[src/rtl/ps2_pkg.sv]
// rtl/ps2_pkg.sv - shared PS/2 set-2 scan codes and ASCII constants
package ps2_pkg;

    localparam logic [7:0] BREAK_CODE    = 8'hF0;
    localparam logic [7:0] EXTENDED_CODE = 8'hE0;

    localparam logic [7:0] SC_A = 8'h1C;
    localparam logic [7:0] SC_B = 8'h32;
    localparam logic [7:0] SC_C = 8'h21;
    localparam logic [7:0] SC_D = 8'h23;
    localparam logic [7:0] SC_E = 8'h24;
    localparam logic [7:0] SC_F = 8'h2B;
    localparam logic [7:0] SC_G = 8'h34;
    localparam logic [7:0] SC_H = 8'h33;
    localparam logic [7:0] SC_I = 8'h43;
    localparam logic [7:0] SC_J = 8'h3B;
    localparam logic [7:0] SC_K = 8'h42;
    localparam logic [7:0] SC_L = 8'h4B;
    localparam logic [7:0] SC_M = 8'h3A;
    localparam logic [7:0] SC_N = 8'h31;
    localparam logic [7:0] SC_O = 8'h44;
    localparam logic [7:0] SC_P = 8'h4D;
    localparam logic [7:0] SC_Q = 8'h15;
    localparam logic [7:0] SC_R = 8'h2D;
    localparam logic [7:0] SC_S = 8'h1B;
    localparam logic [7:0] SC_T = 8'h2C;
    localparam logic [7:0] SC_U = 8'h3C;
    localparam logic [7:0] SC_V = 8'h2A;
    localparam logic [7:0] SC_W = 8'h1D;
    localparam logic [7:0] SC_X = 8'h22;
    localparam logic [7:0] SC_Y = 8'h35;
    localparam logic [7:0] SC_Z = 8'h1A;

    localparam logic [7:0] SC_0 = 8'h45;
    localparam logic [7:0] SC_1 = 8'h16;
    localparam logic [7:0] SC_2 = 8'h1E;
    localparam logic [7:0] SC_3 = 8'h26;
    localparam logic [7:0] SC_4 = 8'h25;
    localparam logic [7:0] SC_5 = 8'h2E;
    localparam logic [7:0] SC_6 = 8'h36;
    localparam logic [7:0] SC_7 = 8'h3D;
    localparam logic [7:0] SC_8 = 8'h3E;
    localparam logic [7:0] SC_9 = 8'h46;

    localparam logic [7:0] SC_SPACE = 8'h29;
    localparam logic [7:0] SC_ENTER = 8'h5A;
    localparam logic [7:0] SC_BKSP  = 8'h66;
    localparam logic [7:0] SC_ESC   = 8'h76;

    localparam logic [7:0] ASCII_NUL = 8'h00;
    localparam logic [7:0] ASCII_BS  = 8'h08;
    localparam logic [7:0] ASCII_CR  = 8'h0D;
    localparam logic [7:0] ASCII_ESC = 8'h1B;
    localparam logic [7:0] ASCII_SP  = 8'h20;

endpackage

[src/rtl/ps2_delay_timer.sv]
// rtl/ps2_delay_timer.sv - one-shot delay timer armed by a rising start level
module ps2_delay_timer
    import ps2_pkg::*;
#(
    parameter int unsigned DELAY_CYCLES = 16
) (
    input  logic clock,
    input  logic reset,
    input  logic start,
    output logic finish
);

    localparam int CNT_W = $clog2(DELAY_CYCLES + 1);
    localparam logic [CNT_W-1:0] LOAD_VALUE = CNT_W'(DELAY_CYCLES - 1);

    logic             start_d;
    logic             running;
    logic [CNT_W-1:0] count;
    logic             trigger;

    // Only a fresh rise of start arms the timer; a held level re-arms nothing.
    assign trigger = start & ~start_d;

    // Count down once armed; triggers arriving while running are dropped.
    always_ff @(posedge clock) begin
        if (reset) begin
            start_d <= 1'b0;
            running <= 1'b0;
            count   <= '0;
            finish  <= 1'b0;
        end else begin
            start_d <= start;
            finish  <= 1'b0;
            if (running) begin
                if (count != '0) begin
                    count <= count - CNT_W'(1);
                end else begin
                    running <= 1'b0;
                    finish  <= 1'b1;
                end
            end else if (trigger) begin
                running <= 1'b1;
                count   <= LOAD_VALUE;
            end
        end
    end

endmodule

[src/rtl/ps2_keypress_decoder.sv]
// rtl/ps2_keypress_decoder.sv - break-qualified keypress strobe plus scan-code to ASCII map
module ps2_keypress_decoder
    import ps2_pkg::*;
#(
    parameter int unsigned DELAY_CYCLES = 16
) (
    input  logic       clock,
    input  logic       reset,
    input  logic [7:0] ps2_key_received,
    input  logic [7:0] ps2_last_key_received,
    output logic [7:0] ascii_character_out,
    output logic       key_just_pressed
);

    logic release_now;
    logic release_q;
    logic start_q;

    assign release_now = (ps2_last_key_received == BREAK_CODE);

    // The break prefix must be seen on two consecutive edges to count as a release.
    always_ff @(posedge clock) begin
        if (reset) begin
            release_q <= 1'b0;
            start_q   <= 1'b0;
        end else begin
            release_q <= release_now;
            start_q   <= release_q & release_now;
        end
    end

    ps2_delay_timer #(
        .DELAY_CYCLES(DELAY_CYCLES)
    ) u_timer (
        .clock (clock),
        .reset (reset),
        .start (start_q),
        .finish(key_just_pressed)
    );

    // Set-2 make code to lowercase ASCII; anything unmapped reads as NUL.
    always_comb begin
        ascii_character_out = ASCII_NUL;
        case (ps2_key_received)
            SC_A:     ascii_character_out = 8'h61;
            SC_B:     ascii_character_out = 8'h62;
            SC_C:     ascii_character_out = 8'h63;
            SC_D:     ascii_character_out = 8'h64;
            SC_E:     ascii_character_out = 8'h65;
            SC_F:     ascii_character_out = 8'h66;
            SC_G:     ascii_character_out = 8'h67;
            SC_H:     ascii_character_out = 8'h68;
            SC_I:     ascii_character_out = 8'h69;
            SC_J:     ascii_character_out = 8'h6A;
            SC_K:     ascii_character_out = 8'h6B;
            SC_L:     ascii_character_out = 8'h6C;
            SC_M:     ascii_character_out = 8'h6D;
            SC_N:     ascii_character_out = 8'h6E;
            SC_O:     ascii_character_out = 8'h6F;
            SC_P:     ascii_character_out = 8'h70;
            SC_Q:     ascii_character_out = 8'h71;
            SC_R:     ascii_character_out = 8'h72;
            SC_S:     ascii_character_out = 8'h73;
            SC_T:     ascii_character_out = 8'h74;
            SC_U:     ascii_character_out = 8'h75;
            SC_V:     ascii_character_out = 8'h76;
            SC_W:     ascii_character_out = 8'h77;
            SC_X:     ascii_character_out = 8'h78;
            SC_Y:     ascii_character_out = 8'h79;
            SC_Z:     ascii_character_out = 8'h7A;
            SC_0:     ascii_character_out = 8'h30;
            SC_1:     ascii_character_out = 8'h31;
            SC_2:     ascii_character_out = 8'h32;
            SC_3:     ascii_character_out = 8'h33;
            SC_4:     ascii_character_out = 8'h34;
            SC_5:     ascii_character_out = 8'h35;
            SC_6:     ascii_character_out = 8'h36;
            SC_7:     ascii_character_out = 8'h37;
            SC_8:     ascii_character_out = 8'h38;
            SC_9:     ascii_character_out = 8'h39;
            SC_SPACE: ascii_character_out = ASCII_SP;
            SC_ENTER: ascii_character_out = ASCII_CR;
            SC_BKSP:  ascii_character_out = ASCII_BS;
            SC_ESC:   ascii_character_out = ASCII_ESC;
            default:  ascii_character_out = ASCII_NUL;
        endcase
    end

endmodule

[config.mk]
export PLATFORM = ihp-sg13g2
export DESIGN_NAME = ps2_keypress_decoder
export DESIGN_NICKNAME = d
export VERILOG_FILES = /design/src/rtl/ps2_pkg.sv /design/src/rtl/ps2_delay_timer.sv /design/src/rtl/ps2_keypress_decoder.sv
export SDC_FILE = /design/constraint.sdc
export NUM_CORES = 1
export LEC_CHECK = 0
export BUFFER_PORTS_ARGS = -buffer_cell sg13g2_buf_4
export CAP_MARGIN = 40
export CORE_AREA = 20 20 83 86
export DETAILED_ROUTE_END_ITERATION = 12
export DIE_AREA = 0 0 103 106
export GPL_TIMING_DRIVEN = 0
export PLACE_DENSITY = 0.91
export RECOVER_POWER = 25
export SLEW_MARGIN = 0
export SYNTH_ARGS = -nofsm -noshare
export SYNTH_HDL_FRONTEND = slang
export SYNTH_SLANG_ARGS = --single-unit
[constraint.sdc]
create_clock -name clock -period 2.5 [get_ports clock]
set_input_delay 0.25 -clock clock [delete_from_list [all_inputs] [get_ports clock]]
set_output_delay 0.25 -clock clock [all_outputs]
set_load 0.005 [all_outputs]
== Word-level counts from Yosys, hierarchy flattened ==
Memories as Yosys holds them, arrays and structs flattened.
Cells that the tools add are included.
Storage, ports and cells
  word-level logic and storage cells: 26
  memories kept: 1
  register bits after elaboration: 10
  bits in read-only memories: 896
  input port bits: 18
Memory list
  (name not given): words 128, bits a word 7, read ports 1, clocked after Yosys merged registers in 0, wr ports 0, RTL line ps2_keypress_decoder.sv:44  | case (ps2_key_received)
Operators by class
  equality and inequality tests: 2
  bitwise logic cells: 4
  reduce and logical (&&, ||, !) cells: 4
  mux-type cells: 8
  add/subtract/negate cells: 1
Operators by type and width (number)
  5-bit two-way mux: 3
  8-bit == test (second input constant): 1
  8-bit two-way mux: 1
  5-bit nonzero test: 1
  5-bit by 1-bit subtractor with 5-bit output (second input constant): 1
  1-bit two-way mux: 4
  1-bit bitwise AND: 2
  2-bit != test (second input constant): 1
  1-bit inverter: 2
  2-bit AND reduction: 1
  2-bit nonzero test: 1
  2-bit OR reduction: 1

== Logic depth before layout (Yosys ltp) ==
Gate-level depths: netlist (run 1).
  word-level depth: 4
  mapped depth: 7

== Modules after synthesis ==
A second synthesis (run 1) with hierarchy kept.
Second synthesis, totals
  cell total of the unflattened synthesis: 175
  area, all modules: 2227.7 um^2
By module, submodules not included
  ps2_keypress_decoder: instances 1, area an instance 1569.0 um^2, seq. area each 98.0 um^2, cells an instance 139
  ps2_delay_timer: instances 1, area an instance 658.6 um^2, seq. area each 391.9 um^2, cells an instance 36

== Worst setup path after synthesis (run 1) ==
OpenSTA, ideal clock, no wires.
  path type: in2out
  start point: in ps2_key_received[1]
  end point: out ascii_character_out[0]
  stages on the path: 7
  path slack: 1.407 ns
  required time: 2.250 ns
  arrival: 0.843 ns
  path buffers: 2
  path through: buf_16 nor2b_2 buf_8 a21oi_2 a22oi_1 nand2_1 a221oi_1
On the way
  word-level cells in the longest chain between the ends: 2
RTL lines
  from (decl): RTL line ps2_keypress_decoder.sv:9  | input logic [7:0] ps2_key_received,
  memory 128 x 7 bit
  8-bit two-way mux: RTL line ps2_keypress_decoder.sv:44
  to (decl): RTL line ps2_keypress_decoder.sv:11  | output logic [7:0] ascii_character_out,
No other way between the ends.

== Worst setup path after layout (run 1) ==
  start point: in ps2_key_received[0]
  end point: out ascii_character_out[3]
The elaborated chain is that of the path after synthesis.

==> metrics.cfg, run 1 <==
[run]
maxCapViolCount=0

[clock_network]
insertion_delay_ps=160
cts_setup_buffers=0
numCtsBuffers=3
tritoncts=built
clock_path_buffers=2
cts.sinks=10
cts-htree-levels=1
clk_pin_slew_ps=50
cts-root-buf=buf_2
cts_resized=0
cts-hold-fix-buffers=0

[global_routing]
grt_usage_pct=6.560
antenna_found_initial=0
grt-ovfl-total=0
use_metal2_pct=17.66
grt_pass1_wl_um=8157
grt_pass1_vias=1377
busiest_layer=Metal2
grt_max_degree=9
use_metal4_pct=0.2759
grtUsagemetal3_pct=9.579

[synth]
synth_area_leader_cell=dfrbpq_1
yosys_warnings=1
seq_area_frac_synth_pct=22.35
netlist_area_mm2=0.002192
synth-seq-cells=10
syn_inst=175
yosysUniqueCellTypes=31
synth.area.top_cells=dfrbpq_1 22%, a21oi_1 8.3%, buf_8 7.5%, o21ai_1 6.6%, nor2_1 5.3%
ys.flop_type=dfrbpq_1
synth_top_cell_area_share_pct=22.35
synth.avg_cell_area_um2=12.52

[pwr]
peakVddDrop_mv=0.6144
power.static_leakage_nw=84.98
power_density_mw_per_mm2=142.0

[finish]
final_cell_mix=23 x buf_4, 20 x a21oi_1, 16 x nor2_1, 16 x o21ai_1, 15 x buf_1
final_cells=221
drive_above_1_share_pct=19.46
diodes=0
layout_commonest_cell=buf_4
design.final.nets=241
synthToLayoutAreaGrowth_pct=22.43
postLayoutCellArea_mm2=0.002684
final_core_util_pct=71.11

[place]
pre_cts_ws_ps=760.5
dp_hpwl_um=4244
gp_congestion=0.5194
portBuffers=21
dp_cells=218
placed_cell_area_mm2=0.002656

[floorplan]
dieArea_mm2=0.01092
core-area_mm2=0.003774
nWellTaps=0
fp.dieW_um=103
start_util_pct=58.08
boundaryPins=27
std_cell_rows=16
die_y_um=106

[sta]
hold_viol=0
setup_viol=0
drv_fanout=0
setup-tns-final_ps=0
fin_ws_ps=752.2
skew_ps=3.175
rsz0062_at_grt=false
period_share_pct=69.91
drv_slew=0
tightest_slew_ps=232.4
max_freq_mhz=572.1
relSlewSlack_pct=90.73
fin_crit_ps=1748

[worst_setup_path]
worstSetupStartpointType=input port
arrival_ps=1500
crit_required_ps=2250
r2r-start=u_timer.count[0]
r2r-end=u_timer.count[3]
r2r_slack_ps=1560
critical_path_class=in -> out
r2r_cells=5
crit_fanout=8
critPathCaptureType=output port

[detailed_routing]
routed_via_density=6.611
drt-total-wl_um=5075
vias=1461
drc=0
postRouteAntennaNets=0
wl_per_cell_um=22.96
firstDrtPassIters=4
first_iter_violations=216

[min_path]
hold_path_end=u_timer.running
hp-start=reset
min_path_type=in -> reg
hold_depth=2

[run_status]
outcome=finished clean

synthesized netlist by cell type (all sizes together), types with 8 or more instances:
| master | instances |
|---|---|
| nand2 | 8 |
| nor2b | 13 |
| nor3 | 11 |
| o21ai | 16 |
| buf | 15 |
| nand3 | 8 |
| nor2 | 16 |
| dfrbpq | 10 |
| inv | 10 |
| a21oi | 21 |
worst max-delay path by stage:
| stage | endpoint | from | depth (start not counted) | slack, ps |
|---|---|---|---|---|
| CTS | ascii_character_out[0] | ps2_key_received[1] | 10 | 760 |
| global route | ascii_character_out[0] | ps2_key_received[0] | 11 | 650 |
| global placement | ascii_character_out[0] | ps2_key_received[4] | 8 | 1110 |
| detailed placement | ascii_character_out[0] | ps2_key_received[1] | 10 | 760 |
| floorplan | ascii_character_out[0] | ps2_key_received[1] | 7 | 1410 |
| finish | ascii_character_out[3] | ps2_key_received[0] | 10 | 750 |
routing by layer:
metal	vias to the layer above	routed length, µm
Metal1	711	-
Metal2	632	2453
Metal3	116	2097
Metal4	2	495
Metal5	-	28
registers in the layout, indices dropped and copies added, names as in the netlist:
register         cells
u_timer.count        5
release_q            1
start_q              1
u_timer.finish       1
u_timer.running      1
u_timer.start_d      1
report_power, final:
part / switching (mW) / internal (mW) / total [mW]
Combinational: 0.0552 / 0.0564 / 0.112
Sequential: 0.00000451 / 0.215 / 0.215
Clock: 0.0306 / 0.0238 / 0.0544
logic make-up after synthesis:
kind of cell	Yosys count	share of synthesized area, %
compound gates	52	24.25
xor+xnor	1	0.6623
buf+inv	25	15.81
flops	10	22.35
other cells	2	0.6623
simple gates	85	36.26
final cells by class:
cell class / count / area, µm²
fill: 196 / 1090
clock buffer: 3 / 27.22
inverter: 10 / 54.43
sequential: 10 / 489.9
multi-input combinational: 138 / 1341
timing repair buffer: 34 / 399.2
buffer: 15 / 292.1
tie: 11 / 79.83
stage by stage:
step	power, mW	hold slack, ps
floorplan	0.2891	244.0
CTS	0.3807	208.1
detailed placement	0.3284	251.8
global route	0.3981	195.0
global placement	0.3211	251.4
finish	0.3812	212.3
worst max-delay path, cell delays in order:
cell and delay (ps):
buf_4 70, buf_8 70, buf_1 180, buf_8 130, buf_1 170, nor2b_1 200
a221oi_1 110, o21ai_1 110, and3_1 140, buf_4 90
(Power assumes the default switching activity.)
==> inputs of run 2 (changes only) <==
Settings changed: CORE_AREA 20 20 83 86 to unset, CORE_MARGIN set to 20, CORE_UTILIZATION set to 57, DIE_AREA 0 0 103 106 to unset, PLACE_DENSITY 0.91 to 0.92.
Clock period 2.5 ns to 1.7 ns, I/O delays scaled along.
==> run 2 against run 1 <==
Worst setup slack worse by 630 ps. Design area stayed put. Sequential cell count did not move. Combinational power rose by 48%. Highest routed layer unchanged.
==> metrics.cfg, run 2 (synthesized netlist as in run 1, its figures left out) <==
[detailed_routing]
metal2Wirelength_um=2605
metal3WireLength_um=2072
drt-total-wl_um=5461
routed-wl-metal4_um=762
wl_per_cell_um=24.71
routed_via_density=6.900
postRouteAntennaNets=0
firstDrtPassIters=4
drc=0
first_iter_violations=222
vias=1525

[floorplan]
std_cell_rows=15
boundaryPins=27
fp.dieW_um=102.0
core-area_mm2=0.003484
dieArea_mm2=0.01041
die_y_um=102.0
nWellTaps=0
start_util_pct=62.92

[pwr]
p_sw_share_pct=23.02
power_density_mw_per_mm2=210.2
switchingPower_uw=129.9
p_int_uw=434.2
clkPwrFrac_pct=14.6
sequentialPowerShare_pct=56.0
power.static_leakage_nw=68.36
peakVddDrop_mv=1.254
combPwrFrac_pct=29.3

[finish]
regMostFlops=u_timer.count
largest_reg_flops=5
fillCellCount=171
multi_input_area_mm2=0.001341
postLayoutCellArea_mm2=0.002684
synthToLayoutAreaGrowth_pct=22.43
final_cells=221
drive_above_1_share_pct=19.46
design.final.nets=241
layout_commonest_cell=buf_4
final_cell_mix=23 x buf_4, 20 x a21oi_1, 16 x nor2_1, 16 x o21ai_1, 15 x buf_1
diodes=0
regArea_um2=489.9

[worst_setup_path]
r2r-end=u_timer.count[3]
r2r_slack_ps=690
crit_required_ps=1530
critical_path_class=in -> out
max_stage_delay_ps=160
r2r-start=u_timer.count[0]
path_delay_family=buffers and inverters
critPathCaptureType=output port
arrival_ps=1410
crit_fanout=8
path_buf_inv=6
r2r_cells=5
worstSetupStartpointType=input port
crit_chain=buf_4 -> buf_8 -> buf_1 -> buf_8 -> buf_1 -> a21oi_1 -> nand3_1 -> nand2b_1 -> nor2_1 -> a221oi_1 -> buf_4
slowest_stage=a221oi_1

[place]
dp_cells=218
portBuffers=21
placed_cell_area_mm2=0.002656
gp_congestion=0.5246
dp_hpwl_um=4570

[sta]
fin_crit_ps=1583
drv_slew=0
rsz0062_at_grt=false
drv_fanout=0
period_share_pct=93.09
skew_ps=6.046
max_freq_mhz=631.9
hold_viol=0
tightest_slew_ps=219.6
setup_viol=0
setup-tns-final_ps=0
relSlewSlack_pct=91.24

[clock_network]
clock_path_buffers=2
cts_setup_buffers=0
cts-hold-fix-buffers=0
insertion_delay_ps=160
cts-root-buf=buf_2
tritoncts=built
numCtsBuffers=3
cts.sinks=10
cts_resized=0
cts-htree-levels=1
clk_pin_slew_ps=60

[global_routing]
grt_pass1_wl_um=8956
grt-ovfl-total=0
grt_usage_pct=7.583
antenna_found_initial=0
grt_pass1_vias=1426
grt_max_degree=9

[min_path]
hold_depth=2
hp-start=reset
hold_path_end=u_timer.running
min_path_type=in -> reg

[run]
maxCapViolCount=0

[run_status]
outcome=finished clean

## run 2: cell counts in the layout (fill, tap and decap cells not counted)
Identical to the previous run, type by type.
## run 2: layout make-up
cell class,count,share of cell area [%]
Clock buffer,3,1.014
Timing Repair Buffer,34,14.87
Inverter,10,2.028
Buffer,15,10.89
Multi-Input combinational cell,138,49.97
Tie cell,11,2.975
Sequential cell,10,18.26
## run 2: per-stage QoR
| step | utilization, % | total power [mW] | hold slack [ps] | worst slack [ps] |
|---|---|---|---|---|
| after floorplan | - | 0.4251 | 244.0 | 766.6 |
| after global placement | 73.54 | 0.4723 | 248.9 | 470.3 |
| after detailed placement | 76.25 | 0.4837 | 261.8 | 140.4 |
| after CTS | 77.03 | 0.5627 | 144.3 | 138.6 |
| after global routing | 77.03 | 0.5858 | 140.6 | 0.4006 |
| final | 77.03 | 0.5641 | 150.6 | 117.4 |
## run 2: worst max-delay path by stage
stage,startpoint,end,slack [ps],cells past startpoint
after global routing,ps2_key_received[1],ascii_character_out[0],0.4,9
after CTS,ps2_key_received[0],ascii_character_out[3],140,10
after global placement,ps2_key_received[0],ascii_character_out[0],470,8
after floorplan,ps2_key_received[1],ascii_character_out[0],770,7
final,ps2_key_received[0],ascii_character_out[0],120,11
after detailed placement,ps2_key_received[0],ascii_character_out[3],140,10
## run 2: power groups by stage
| stage | clock network, mW | registers (mW) | logic (mW) |
|---|---|---|---|
| after floorplan | 0 | 0.321 | 0.104 |
| after global placement | 0 | 0.321 | 0.151 |
| after detailed placement | 0 | 0.321 | 0.162 |
| after CTS | 0.0835 | 0.316 | 0.163 |
| after global routing | 0.0901 | 0.316 | 0.180 |
| final | 0.0824 | 0.316 | 0.166 |
## run 2: layer usage
layer / up-vias / share of wire, % / global-route usage [%]
Metal5: - / 0.38 / 0
Metal3: 148 / 38 / 9.979
Metal4: 2 / 14 / 0.6487
Metal2: 657 / 48 / 21.32
Metal1: 718 / - / -
